## src/rtl/alu_server_if.sv

```systemverilog
// alu_server_if: per-client request lanes and broadcast result bus of the shared ALU server.
`ifndef PID_RES
`define PID_RES 32
`endif
`ifndef KEY_SIZE
`define KEY_SIZE 8
`endif
`ifndef OPCODE_SIZE
`define OPCODE_SIZE 2
`endif
`ifndef ADD
`define ADD 2'd0
`endif
`ifndef SUB
`define SUB 2'd1
`endif
`ifndef MUL
`define MUL 2'd2
`endif

interface alu_server_if #(
    parameter int nbits    = `PID_RES,
    parameter int nclients = 2
);
    logic [nclients*`KEY_SIZE-1:0]    req_key_i;
    logic [nclients*`OPCODE_SIZE-1:0] req_op_i;
    logic [nclients*nbits-1:0]        req_A_i;
    logic [nclients*nbits-1:0]        req_B_i;
    logic [`KEY_SIZE-1:0]             res_key_o;
    logic [nbits-1:0]                 res_O_o;
    logic                             busy_o;

    modport master (
        output req_key_i, req_op_i, req_A_i, req_B_i,
        input  res_key_o, res_O_o, busy_o
    );

    modport slave (
        input  req_key_i, req_op_i, req_A_i, req_B_i,
        output res_key_o, res_O_o, busy_o
    );
endinterface

```

## src/rtl/alu_server.sv

```systemverilog
// alu_server: round-robin shared ALU serving ADD/SUB in one cycle and fixed-point MUL by iterative shift-add.
`ifndef PID_RES
`define PID_RES 32
`endif
`ifndef KEY_SIZE
`define KEY_SIZE 8
`endif
`ifndef OPCODE_SIZE
`define OPCODE_SIZE 2
`endif
`ifndef ADD
`define ADD 2'd0
`endif
`ifndef SUB
`define SUB 2'd1
`endif
`ifndef MUL
`define MUL 2'd2
`endif

module alu_server #(
    parameter int nbits    = `PID_RES,
    parameter int nclients = 2,
    parameter int frac     = 16
) (
    input logic        clk,
    input logic        rst,
    alu_server_if.slave bus
);
    localparam int kw = `KEY_SIZE;
    localparam int ow = `OPCODE_SIZE;
    localparam int iw = nclients > 1 ? $clog2(nclients) : 1;
    localparam int cw = $clog2(nbits + 1);

    typedef enum logic {IDLE, EXEC} state_t;
    state_t state, state_nx;

    logic [kw-1:0]      last_key [nclients];
    logic [nclients-1:0] pending;
    logic [iw-1:0]      ptr, sel, idx, gnt;
    logic               found, done;
    logic [kw-1:0]      key_q, sel_key;
    logic [ow-1:0]      op_q, sel_op;
    logic [nbits-1:0]   a_q, b_q, sel_a, sel_b, mplier, result;
    logic [2*nbits-1:0] acc, acc_nx, mcand;
    logic [cw-1:0]      cnt;

    assign sel_key = bus.req_key_i[int'(sel)*kw +: kw];
    assign sel_op  = bus.req_op_i[int'(sel)*ow +: ow];
    assign sel_a   = bus.req_A_i[int'(sel)*nbits +: nbits];
    assign sel_b   = bus.req_B_i[int'(sel)*nbits +: nbits];
    assign bus.busy_o = state == EXEC;

    always_comb begin
        pending = '0;
        for (int k = 0; k < nclients; k++)
            pending[k] = bus.req_key_i[k*kw +: kw] != '0 && bus.req_key_i[k*kw +: kw] != last_key[k];
    end

    // Scan from highest offset down so the client closest after ptr wins.
    always_comb begin
        found = 1'b0;
        sel = ptr;
        idx = '0;
        for (int i = nclients - 1; i >= 0; i--) begin
            idx = iw'((int'(ptr) + i) % nclients);
            if (pending[idx]) begin
                found = 1'b1;
                sel = idx;
            end
        end
    end

    // The MSB of the multiplier carries negative weight in two's complement, so the last step subtracts.
    always_comb begin
        acc_nx = acc + (mplier[0] ? (cnt == cw'(nbits - 1) ? -mcand : mcand) : '0);
        result = op_q == `ADD ? a_q + b_q : op_q == `SUB ? a_q - b_q : op_q == `MUL ? acc_nx[frac +: nbits] : '0;
        done = state == EXEC && (op_q != `MUL || cnt == cw'(nbits - 1));
        state_nx = state == IDLE ? (found ? EXEC : IDLE) : (done ? IDLE : EXEC);
    end

    always_ff @(posedge clk)
        if (rst) begin
            state <= IDLE;
            ptr <= '0;
            gnt <= '0;
            key_q <= '0;
            op_q <= '0;
            a_q <= '0;
            b_q <= '0;
            acc <= '0;
            mcand <= '0;
            mplier <= '0;
            cnt <= '0;
            bus.res_key_o <= '0;
            bus.res_O_o <= '0;
            for (int k = 0; k < nclients; k++) last_key[k] <= '0;
        end else begin
            state <= state_nx;
            for (int k = 0; k < nclients; k++)
                if (bus.req_key_i[k*kw +: kw] == '0) last_key[k] <= '0;
            if (state == IDLE && found) begin
                gnt <= sel;
                ptr <= iw'((int'(sel) + 1) % nclients);
                key_q <= sel_key;
                op_q <= sel_op;
                a_q <= sel_a;
                b_q <= sel_b;
                acc <= '0;
                mcand <= {{nbits{sel_a[nbits-1]}}, sel_a};
                mplier <= sel_b;
                cnt <= '0;
            end
            if (state == EXEC && op_q == `MUL) begin
                acc <= acc_nx;
                mcand <= mcand << 1;
                mplier <= mplier >> 1;
                cnt <= cnt + 1'b1;
            end
            if (done) begin
                bus.res_key_o <= key_q;
                bus.res_O_o <= result;
                last_key[gnt] <= key_q;
            end
        end
endmodule
```

## src/flat_wrapper.sv

```systemverilog
// flat-port wrapper written by rule: the top's interface ports become plain ports
module alu_server_flat 
#(
    parameter int nbits    = `PID_RES,
    parameter int nclients = 2,
    parameter int frac     = 16
)
  (clk, rst, bus_req_key_i, bus_req_op_i, bus_req_A_i, bus_req_B_i, bus_res_key_o, bus_res_O_o, bus_busy_o);
  alu_server_if #(.nbits(nbits), .nclients(nclients)) bus_i ();
  input logic clk;
  input logic rst;
  input wire logic [$bits(bus_i.req_key_i)-1:0] bus_req_key_i;
  input wire logic [$bits(bus_i.req_op_i)-1:0] bus_req_op_i;
  input wire logic [$bits(bus_i.req_A_i)-1:0] bus_req_A_i;
  input wire logic [$bits(bus_i.req_B_i)-1:0] bus_req_B_i;
  output wire logic [$bits(bus_i.res_key_o)-1:0] bus_res_key_o;
  output wire logic [$bits(bus_i.res_O_o)-1:0] bus_res_O_o;
  output wire logic [$bits(bus_i.busy_o)-1:0] bus_busy_o;
  assign bus_i.req_key_i = bus_req_key_i;
  assign bus_i.req_op_i = bus_req_op_i;
  assign bus_i.req_A_i = bus_req_A_i;
  assign bus_i.req_B_i = bus_req_B_i;
  assign bus_res_key_o = bus_i.res_key_o;
  assign bus_res_O_o = bus_i.res_O_o;
  assign bus_busy_o = bus_i.busy_o;
  alu_server #(.nbits(nbits), .nclients(nclients), .frac(frac)) u_core (.clk(clk), .rst(rst), .bus(bus_i));
endmodule
```

## config.mk

```make
export PLATFORM = ihp-sg13g2
export DESIGN_NAME = alu_server_flat
export DESIGN_NICKNAME = d
export VERILOG_FILES = /design/src/rtl/alu_server_if.sv /design/src/rtl/alu_server.sv /design/src/flat_wrapper.sv
export SDC_FILE = /design/constraint.sdc
export NUM_CORES = 1
export LEC_CHECK = 0
export BUFFER_PORTS_ARGS = -buffer_cell sg13g2_buf_4
export CORE_MARGIN = 20
export CORE_UTILIZATION = 25
export DETAILED_ROUTE_END_ITERATION = 12
export SETUP_SLACK_MARGIN = 0.3
export SKIP_CTS_REPAIR_TIMING = 1
export SLEW_MARGIN = 15
export SYNTH_ARGS = -nofsm -noshare
export SYNTH_HDL_FRONTEND = slang
export SYNTH_SLANG_ARGS = --single-unit
```

## constraint.sdc

```tcl
create_clock -name clk -period 3.1 [get_ports clk]
set_input_delay 0.31 -clock clk [delete_from_list [all_inputs] [get_ports clk]]
set_output_delay 0.31 -clock clk [all_outputs]
set_load 0.05 [all_outputs]
```

* Word-level counts from Yosys, hierarchy flattened
Memory sizes are Yosys's and may differ from the RTL's. Cells that the tools add are included.
Operators by class: add/sub/neg operators 7, order comparisons 2, eq/ne operators 6, shift-type cells 4, muxes and demuxes 37, bitwise operators 3, reduce and logical (&&, ||, !) cells 13
Operators by type and width (number):
- $mux W64 | 6
- $shiftx A64 B7 Y32 | 2
- $mux W32 | 3
- $add A64 B64 Y64 | 1
- $neg A64 Y64 | 1
- $mux W31 | 2
- $add A32 B32 Y32 | 1
- $sub A32 B32 Y32 | 1
- $mux W1 | 22
- $logic_not A8 Y1 | 2
- $mux W8 | 2
- $ne A8 B8 Y1 | 2
- $reduce_bool A8 Y1 | 2
- $shiftx A16 B5 Y8 | 1
- $mux W6 | 2
- $add A6 B1 Y6 const B | 1
- $eq A6 B5 Y1 const B | 1
- $logic_and A1 B1 Y1 | 5
- $lt A1 B2 Y1 const B | 2
- $shiftx A4 B3 Y2 | 1
- $add A1 B1 Y1 const B | 2
- $eq A2 B1 Y1 const B | 1
- $eq A2 B2 Y1 const B | 1
- $logic_not A2 Y1 | 1
- 6 further kinds | 7
Storage, ports and cells: flip-flop bits (word level) 283, memory bits (writable) 16, output and inout port bits 41, memories 1
Memories:
- u_core.last_key | words 2, bits a word 8, rd ports 2, clocked after Yosys merged registers in 0, wr ports 3, RTL line alu_server.sv:38 | logic [kw-1:0] last_key [nclients];

* Logic depth before layout (Yosys ltp)
Gate-level depths: netlist of run 1. An unclocked memory read counts as a cell.
word-level depth 10, depth in mapped cells 29, mapped depth without buffers 20

* Worst setup path before layout of run 1
No wires, ideal clock.
kind register to register, from register u_core.mcand[13], to register u_core.acc[47], setup time 0.125 ns, arrival 3.194 ns, data required time 2.975 ns, setup slack -0.218 ns, cell stages (with the launch flop) 25, path buffers 4, period minus slack after synthesis 3.318 ns, cell sequence dfrbpq_1 buf_16 nor4_2 and4_1 buf_8 and4_1 buf_8 a21oi_1 mux2_1 buf_2 nand2_1 a21o_1 nand3b_1 a221oi_1 and2_1 a221oi_1 a221oi_1 o21ai_1 a21oi_2 nand2b_2 a21o_2 a221oi_1 xor2_1 nand2_2 a21oi_2
Between the ends: word-level cells in the longest chain between the ends 5
Ends and longest elaborated chain:
- from (decl) | RTL line alu_server.sv:45 | logic [2*nbits-1:0] acc, acc_nx, mcand;
- from (signal assigned) | RTL line alu_server.sv:110 | mcand <= {{nbits{sel_a[nbits-1]}}, sel_a};
- from (signal assigned) | RTL line alu_server.sv:116 | mcand <= mcand << 1;
- $neg A64 Y64 | RTL line alu_server.sv:76 | acc_nx = acc + (mplier[0] ? (cnt == cw'(nbits - 1) ? -mcand : mcand) : '0);
- $mux W64 (*) (2 in a row) | RTL line alu_server.sv:76
- $add A64 B64 Y64 (*) | RTL line alu_server.sv:76
- $mux W64 (*) | RTL line alu_server.sv:114 | if (state == EXEC && op_q == `MUL) begin
- to (signal assigned) | RTL line alu_server.sv:115 | acc <= acc_nx;
- to (decl) | RTL line alu_server.sv:45
Every way passes the cells marked *; elsewhere a longest branch is shown, timed or not. A chain may end at the register's enable or synchronous reset.

* Worst setup path after layout of run 1
from register u_core.cnt[2], to register u_core.bus.res_O_o[29] (netlist name)
Between the ends: word-level cells in the longest chain between the ends 7
Ends and longest elaborated chain:
- from (decl) | RTL line alu_server.sv:46 | logic [cw-1:0] cnt;
- from (signal assigned) | RTL line alu_server.sv:118 | cnt <= cnt + 1'b1;
- $eq A6 B5 Y1 (*) | RTL line alu_server.sv:76, alu_server.sv:78
- $mux W64 (2 in a row) | RTL line alu_server.sv:76
- $add A64 B64 Y64 | RTL line alu_server.sv:76
- $mux W32 (3 in a row) | RTL line alu_server.sv:77 | result = op_q == `ADD ? a_q + b_q : op_q == `SUB ? a_q - b_q : op_q == `MUL ? acc_nx[frac +: nbits] : '0;
Marked as above.

==> results of run 1 <==
## routing by layer
layer / vias to the layer above / track usage / part of all wire
Metal2: 9942 / 0.1546 / 0.50
Metal3: 565 / 0.1071 / 0.45
Metal1: 11310 / - / -
Metal5: - / 0 / 0.00036
Metal4: 7 / 0.001885 / 0.045
## cell type report
cell class / count / share of cell area
Sequential cell: 267 / 0.2749
Inverter: 103 / 0.01197
Multi-Input combinational cell: 2123 / 0.4577
Tie cell: 267 / 0.04071
Clock buffer: 50 / 0.04765
Timing Repair Buffer: 848 / 0.1671
## layout by cell type, fill, tap and decap left out, types with 5 or more instances in the layout
cell,n
or4_1,11
nand3b_1,17
dfrbpq_1,265
nor2_1,237
nand4_1,44
o21ai_1,225
nand2b_1,44
a22oi_1,131
buf_16,50
tiehi,267
xnor2_1,123
nor2b_1,35
a21o_1,35
nor4_2,19
mux2_1,93
inv_1,98
nor2_2,45
nor3_1,62
buf_2,64
buf_1,567
a21oi_2,36
nand2_2,16
inv_2,5
nand3_1,72
buf_8,12
or3_1,20
nor4_1,28
a21oi_1,307
nor3_2,13
xor2_1,40
a221oi_1,48
buf_4,205
or2_1,31
and3_1,16
nand2_1,293
and2_1,59
nand2b_2,5
## worst max-delay path, cell delays in order, from the launching register on
cell and delay [ns]:
dfrbpq_1 0.20, nand4_1 0.19, buf_2 0.15, nor2_2 0.13, buf_8 0.12, buf_8 0.08
buf_2 0.12, buf_8 0.10, o21ai_1 0.06, xor2_1 0.11, nor2_1 0.16, xnor2_1 0.12
or3_1 0.17, or2_1 0.13, nor2b_1 0.08, nand4_1 0.25, a21oi_2 0.13, o21ai_1 0.12
a21oi_2 0.13, o21ai_1 0.08, a221oi_1 0.18, o21ai_1 0.16, and3_1 0.12, o21ai_1 0.09
a21oi_1 0.07
## through the flow
stage | utilization | std cells
after floorplan | - | 3119
after global placement | 0.2912 | 3567
after detailed placement | 0.2912 | 3567
after CTS | 0.3061 | 3617
after global routing | 0.3114 | 3658
final | 0.3114 | 3658
## cells by family (layout without fill, tap and decap cells)
group                     after synthesis  in the layout  share of synthesized area
buffers and inverters                 462           1001                     0.1098
muxes                                  94             94                    0.04415
and+or+nand+nor                      1082           1082                     0.2440
xor gates and xnor gates              163            163                    0.06125
DFF                                   267            267                     0.3386
other                                   1            267                  0.0001879
AOI/OAI and AO/OA                     784            784                     0.2020
## state kept, by name (all words and copies together), names as in the netlist, 2 cells and up
signal,count
u_core.a_q,32
u_core.acc,48
u_core.b_q,32
u_core.bus.res_O_o,32
u_core.bus.res_key_o,8
u_core.cnt,6
u_core.key_q,8
u_core.last_key,16
u_core.mcand,48
u_core.mplier,32
u_core.op_q,2
## power by group through the flow
stage / sequential, mW / clock [mW] / combinational [mW]
after floorplan: 5.14 / 0 / 1.23
after global placement: 5.15 / 0 / 1.85
after detailed placement: 5.16 / 0 / 1.87
after CTS: 5.12 / 3.53 / 1.88
after global routing: 5.15 / 3.66 / 2.11
final: 5.12 / 3.51 / 1.92
## final timing paths
check             depth (start not counted)                endpoint  slack [ns]      startpoint
setup / recovery                         24  u_core.bus.res_O_o[29]       -0.28   u_core.cnt[2]
hold / removal                            2         u_core.key_q[1]        0.20             rst
setup reg to reg                         24  u_core.bus.res_O_o[29]       -0.28   u_core.cnt[2]
hold reg to reg                           2          u_core.b_q[19]        0.30  u_core.b_q[19]
==> results_dict.tcl, run 1 <==
set metrics [dict create \
    p_sw_frac 0.2334 \
    postPlaceCellArea_sq_um 44520 \
    finalNetCount 3803 \
    num_antenna_cells 0 \
    port_buffers 190 \
    status "finished, violations left" \
    gp_congestion 0.5403 \
    cts_num_sinks 267 \
    cts-root-buf "buf_16" \
    core_sq_um 152900 \
    timing.fmax_ghz 0.2957 \
    dp_slack_ns -0.2161 \
    wl_metal4_um 4332 \
    drtIter0Drc 1312 \
    drv_slew 0 \
    ir_drop_mv 6.609 \
    hold_violations 0 \
    multiInputGateArea_sq_um 21790 \
    hp-class "in -> reg" \
    synth_common_cells "a21oi_1, nand2_1, nor2_1" \
    wl_per_cell_um 26.55 \
    combPwrFrac 0.182 \
    synthToLayoutAreaGrowth_pct 23.21 \
    syn_area_per_cell_sq_um 13.54 \
    insertion_delay_ns 0.28 \
    fin_crit_sh 1.091 \
    numCtsBuffers 43 \
    tns_ns -2.869 \
    clk_path_buf_depth 3 \
    vias 21830 \
    cts.reportedPaths.clkPinSlew_ns 0.03 \
    crit_arrival_ns 3.53 \
    fin_skew_ns 0.01126 \
    grt_max_degree 9 \
    wl_metal2_um 48820 \
    antenna_found_initial 0 \
    final_cell_area_sq_um 47600 \
    power_leakage_nw 6792 \
    syn_inst 2853 \
    fin_ws_ns -0.2817 \
    wl_metal3_um 43930 \
    ys_ff_latch 267 \
    cp_max_fo 7 \
    wl_um 97110 \
    synth_top_area_cell "dfrbpq_1" \
    layout.area.seq_sq_um 13080 \
    ys_warn_count 1 \
    htree_levels 3 \
    violations "negative setup slack" \
    synthTopCellsByArea "dfrbpq_1, a21oi_1, nand2_1, o21ai_1, nor2_1" \
    path_class "reg -> reg" \
    die_h_um 433.1 \
    synth.most_common_cell "a21oi_1" \
    drt_drc_violations_left 0 \
    tap_cells 0 \
    finalPower_mw 10.55 \
    dieArea_sq_um 187600 \
    cts_tree "done" \
    setup_viol 17 \
    worstSetupStartpointType "flip-flop" \
    period_needed_ns 3.382 \
    ant_nets 0 \
    cp-end-kind "flip-flop" \
    cap_viol_max_count 0 \
    synthFlopType "dfrbpq_1" \
    ioPinCount 191 \
    fill_cells 10320 \
    syn-cell-area_sq_um 38630 \
    hold_slack_ns 0.2036 \
    fp-row-count 103 \
    slew_headroom 0.7881 \
    p_sw_mw 2.462 \
    vias_per_cell 5.967 \
    yosysUniqueCellTypes 44 \
    drive_gt1_frac 0.1329 \
    drt_pass1_iterations 5 \
    start_util 0.2527 \
    worstMarginPinSlew_ns 0.5314 \
    drv_fanout 0 \
    grt_pass1_vias 21500 \
    worst_ep_required_time_ns 3.25 \
    pwr-share-clk 0.333 \
    hpwlAfterDp_um 80020 \
    die_w_um 433.1 \
    grt-ovfl-total 0 \
    power_frac_seq 0.486 \
    intPower_mw 8.082 \
    ys_seq_area_frac 0.3386 \
    rsz0062_at_grt "true" \
    power_density_nw_per_um2 221.7 \
    grt_pass1_wl_um 145600 \
    track_usage 0.06477 \
    synth_top_area_share 0.3386 \
]
Note: power is estimated with default switching activity, not from simulation.
==> inputs of run 2 (changes only) <==
- CELL_PAD_IN_SITES_DETAIL_PLACEMENT: default -> 0
- CELL_PAD_IN_SITES_GLOBAL_PLACEMENT: default -> 1
- PLACE_DENSITY_LB_ADDON: default -> 0.1
- RECOVER_POWER: default -> 50
==> run 2 against run 1 <==
Compared with the run above: the run still ends with negative setup slack unresolved; core utilization increased by 0.72 points; global-route usage grew 1.1 points; first-iteration DRC count shrank 37%; clock skew is essentially flat.
==> results_dict.tcl, run 2 (synthesis results as in run 1) <==
set metrics [dict create \
    status "finished, violations left" \
    violations "negative setup slack" \
    top_usage_layer "Metal2" \
    wl_metal4_um 2072 \
    place_inst 3646 \
    fin_ws_ns -0.4199 \
    hp-class "in -> reg" \
    worstSetupStartpointType "flip-flop" \
    power_density_nw_per_um2 220.0 \
    critPathMostFrequentCell "o21ai_1" \
    r2r_slack_ns -0.42 \
    grt_pass1_wl_um 165300 \
    drt_pass1_iterations 4 \
    worst_ep_required_time_ns 3.26 \
    final_cell_mix "buf_1, a21oi_1, nand2_1" \
    drv_fanout 0 \
    numCtsBuffers 43 \
    final_cell_area_sq_um 48700 \
    gr-usage-metal2 0.1701 \
    die_w_um 433.1 \
    finalNetCount 3920 \
    antenna_found_initial 0 \
    synthToLayoutAreaGrowth_pct 26.07 \
    hp-start "rst" \
    slew_headroom 0.7680 \
    ant_nets 0 \
    dieArea_sq_um 187600 \
    cp-end-kind "flip-flop" \
    timing.fmax_ghz 0.2841 \
    r2r.worst_path.cells 29 \
    cts_tree "done" \
    die_h_um 433.1 \
    setup_viol 25 \
    power_leakage_nw 6699 \
    drive_gt1_frac 0.1338 \
    grt-ovfl-total 0 \
    fin_crit_sh 1.135 \
    core_sq_um 152900 \
    track_usage 0.07586 \
    period_needed_ns 3.520 \
    vias_per_cell 5.752 \
    cp_max_fo 8 \
    drv_slew 0 \
    grt_pass1_vias 22510 \
    hold_depth 2 \
    reg2reg_to "u_core.acc[44]" \
    critPathSlowestCell "dfrbpq_2" \
    fill_cells 10500 \
    path_class "reg -> reg" \
    cap_viol_max_count 0 \
    metal3_usage 0.1350 \
    wl_metal2_um 55940 \
    wl_um 112200 \
    r2r_start "u_core.cnt[0]" \
    insertion_delay_ns 0.29 \
    drt_drc_violations_left 0 \
    final_util 0.3186 \
    max_stage_delay_ns 0.19 \
    grt_max_degree 9 \
    postPlaceCellArea_sq_um 45270 \
    cts.reportedPaths.clkPinSlew_ns 0.03 \
    final_common_cell "buf_1" \
    port_buffers 190 \
    fp-row-count 103 \
    ir_drop_mv 7.895 \
    cts-root-buf "buf_16" \
    htree_levels 3 \
    hold_violations 0 \
    instances_no_fill 3775 \
    use_metal4 0.001219 \
    fin_skew_ns 0.01174 \
    holdPathEnd "u_core.key_q[4]" \
    start_util 0.2527 \
    ioPinCount 191 \
    hpwlAfterDp_um 93390 \
    rsz0062_at_grt "true" \
    cts_num_sinks 267 \
    gp_congestion 0.5371 \
    wl_per_cell_um 29.71 \
    tap_cells 0 \
    worstMarginPinSlew_ns 0.5818 \
    wl_metal3_um 54130 \
    num_antenna_cells 0 \
    vias 21710 \
    drtIter0Drc 825 \
    clk_path_buf_depth 3 \
    crit_arrival_ns 3.68 \
    top_regs "u_core.acc: 48 flops, u_core.mcand: 48 flops" \
]
run 2: stage by stage:
stage | TNS [ns] | hold WS, ns | worst slack, ns | power, mW
2_1_floorplan | -0.1913 | 0.2822 | -0.1221 | 6.372
3_3_place_gp | -4.029 | 0.2984 | -0.4222 | 7.144
3_5_place_dp | -4.991 | 0.2984 | -0.4663 | 7.157
4_1_cts | -5.894 | 0.1454 | -0.5075 | 10.77
5_1_grt | -13.34 | 0.1483 | -0.6517 | 11.19
6_report | -4.470 | 0.2061 | -0.4199 | 10.71
run 2: cell type report:
class	instances	area (sq um)	area share
repair buffers	965	8963	0.1840
flip-flops and latches	267	13100	0.2690
inverters	103	569.7	0.01170
tie cells	267	1938	0.03979
clock buffers	50	2268	0.04657
multi-input cells	2123	21860	0.4489
run 2: report_power, final:
part / switching, mW / internal, mW
Sequential: 0.150 / 4.98
Combinational: 1.21 / 0.799
Clock: 1.23 / 2.35
Total: 2.59 / 8.12
run 2: worst max-delay path by stage:
stage,startpoint,end,slack [ns],cells past startpoint
floorplan,u_core.mcand[12],u_core.acc[47],-0.12,24
global placement,u_core.mcand[6],u_core.bus.res_O_o[31],-0.42,23
CTS,u_core.mcand[9],u_core.bus.res_O_o[31],-0.51,23
detailed placement,u_core.mcand[9],u_core.bus.res_O_o[31],-0.47,23
global route,u_core.cnt[0],u_core.bus.res_O_o[28],-0.65,27
finish,u_core.cnt[0],u_core.acc[44],-0.42,29
run 2: worst max-delay path, delay by kind of cell, from the launching register on:
kind | cells | cell delay, ns
xor+xnor | 1 | 0.13
simple gates | 7 | 0.91
buf+inv | 10 | 0.96
flops | 1 | 0.19
compound gates | 11 | 1.21
run 2: layer usage:
metal | vias to the layer above | share of wire
Metal1 | 11550 | -
Metal2 | 9811 | 0.50
Metal3 | 350 | 0.48
Metal4 | 6 | 0.018
Metal5 | - | 0.000080
==> inputs of run 3 (changes only) <==
- clock period: 3.1 -> 3.5 ns (I/O delays scaled with it)
==> run 3 against run 2 <==
Compared with the run above: the flow now finishes without violations; sequential power is 11% lower; core utilization shrank 2.0 points; routed wire length down 2.5%; first-iteration DRC count fell by 1.5%; combinational power fell by 18%; hold slack improved by 0.094 ns; clock skew grew 0.0011 ns; global-route usage shrank 0.21 points; final area is 6.3% lower; die area did not move; clock power decreased by 13%; count of clock-buffer cells in the layout decreased by 1; critical path type unchanged; critical endpoint is now u_core.bus.res_O_o[30]; largest cell class unchanged.
==> results_dict.tcl, run 3 (synthesis results as in run 1) <==
set metrics [dict create \
    max_stage_delay_ns 0.33 \
    power_density_nw_per_um2 203.4 \
    final_util 0.2985 \
    cp-end-kind "flip-flop" \
    multiInputGateArea_sq_um 21620 \
    grt-ovfl-total 0 \
    worstSetupStartpointType "flip-flop" \
    grt_pass1_wl_um 159900 \
    num_antenna_cells 0 \
    drt_drc_violations_left 0 \
    slew_headroom 0.7187 \
    vias_per_cell 5.959 \
    final_cell_mix "buf_1, a21oi_1, nand2_1" \
    gp_congestion 0.5305 \
    reg2reg_to "u_core.bus.res_O_o[30]" \
    rsz0062_at_grt "true" \
    holdPathEnd "u_core.bus.res_key_o[1]" \
    hold_violations 0 \
    wl_um 109400 \
    drv_slew 0 \
    fill_cells 10540 \
    critPathSlowestCell "nand4_1" \
    grt_max_degree 9 \
    insertion_delay_ns 0.29 \
    drt_pass1_iterations 5 \
    dieArea_sq_um 187600 \
    r2r.worst_path.cells 24 \
    cap_viol_max_count 0 \
    worst_ep_required_time_ns 3.66 \
    cts_num_sinks 267 \
    wl_per_cell_um 31.57 \
    drv_fanout 0 \
    cp_max_fo 8 \
    hp-start "u_core.bus.res_key_o[1]" \
    tap_cells 0 \
    start_util 0.2527 \
    timing.fmax_ghz 0.2894 \
    antenna_found_initial 0 \
    die_h_um 433.1 \
    die_w_um 433.1 \
    top_regs "u_core.acc: 48 flops, u_core.mcand: 48 flops" \
    ir_drop_mv 6.513 \
    fin_skew_ns 0.01289 \
    ioPinCount 191 \
    drive_gt1_frac 0.1128 \
    path_class "reg -> reg" \
    crit_arrival_ns 3.62 \
    worstMarginPinSlew_ns 0.7054 \
    core_sq_um 152900 \
    setup_viol 0 \
    r2r_slack_ns 0.05 \
    numCtsBuffers 43 \
    ant_nets 0 \
    dp_slack_ns -0.1407 \
    cp_cell_sequence "nand4_1 -> buf_1 -> nor2_2 -> buf_8 -> buf_2 -> buf_1 -> nand4_1 -> nand2_1 -> xnor2_1 -> nor4_2 -> and3_1 -> a22oi_1 -> a21o_2 -> a221oi_1 -> a221oi_1 -> o21ai_1 -> a21oi_2 -> nand2b_2 -> a21o_2 -> buf_1 -> xnor2_1 -> xnor2_1 -> nand2_1 -> a21oi_2" \
    finalNetCount 3609 \
    hp-class "reg -> reg" \
    period_needed_ns 3.455 \
    grt_pass1_vias 21390 \
    port_buffers 190 \
    fin_ws_ns 0.04509 \
    fp-row-count 103 \
    cts.reportedPaths.clkPinSlew_ns 0.02 \
    status "finished clean" \
    hold_depth 2 \
    track_usage 0.07373 \
    clk_path_buf_depth 3 \
    fin_crit_sh 0.9871 \
    finalPower_mw 9.283 \
    r2r_start "u_core.cnt[0]" \
    power_leakage_nw 6860 \
    drtIter0Drc 813 \
    final_common_cell "buf_1" \
    synthToLayoutAreaGrowth_pct 18.11 \
    cts_tree "done" \
    hpwlAfterDp_um 90860 \
    htree_levels 3 \
    vias 20650 \
    layout.area.seq_sq_um 13100 \
    worstPathBufferInverterCount 5 \
    hold_slack_ns 0.2996 \
    cts-root-buf "buf_16" \
    crit_family "simple AND/OR/NAND/NOR gates" \
]
==> run 3: cell count changes in the layout (fill, tap and decap cells not counted), moves of 22 or more <==
cell    before  now
buf_1      687  439
buf_2       76   43
nor2_1     238  262
nor2_2      44   20
buf_8       29    7
==> run 3: layer usage <==
layer   GRT usage  wire length (um)  vias to the layer above
Metal5          0                12                        -
Metal4  0.0008869              2059                        4
Metal3     0.1339             53960                      341
Metal2     0.1622             53340                     9389
Metal1          -                 -                    10910
==> run 3: power breakdown <==
group / internal [mW] / switching [mW]
clock: 2.04 / 1.06
sequential: 4.41 / 0.137
combinational: 0.613 / 1.02
==> run 3: worst max-delay path by stage <==
| stage | end | startpoint | slack (ns) | cells after the start |
|---|---|---|---|---|
| 2_1_floorplan | u_core.acc[47] | u_core.mcand[12] | 0.28 | 24 |
| 3_3_place_gp | u_core.bus.res_O_o[31] | u_core.mcand[4] | -0.14 | 23 |
| 3_5_place_dp | u_core.acc[47] | u_core.mcand[4] | -0.14 | 23 |
| 5_1_grt | u_core.acc[47] | u_core.mcand[5] | -0.21 | 23 |
| 6_report | u_core.bus.res_O_o[30] | u_core.cnt[0] | 0.05 | 24 |
| 4_1_cts | u_core.bus.res_O_o[31] | u_core.mcand[4] | -0.15 | 23 |
==> run 3: final cells by class <==
class | count | area share
Timing Repair Buffer | 654 | 0.1352
Sequential cell | 267 | 0.2871
Inverter | 103 | 0.01249
Multi-Input combinational cell | 2123 | 0.4738
Tie cell | 267 | 0.04247
Clock inverter | 2 | 0.0003579
Clock buffer | 49 | 0.04871
==> run 3: per-stage QoR <==
stage                     setup TNS, ns  std cells  instance area, sq um
after floorplan                       0       3119                 40580
after global placement          -0.8420       3349                 42750
after detailed placement        -0.8862       3349                 42750
after CTS                        -1.043       3400                 44990
after global routing             -1.468       3465                 45630
final                                 0       3465                 45630
==> run 3: worst min-delay path, stage by stage (launching register included) <==
cell and delay [ns]:
dfrbpq_1 0.18, nand2_1 0.04, a21oi_1 0.05
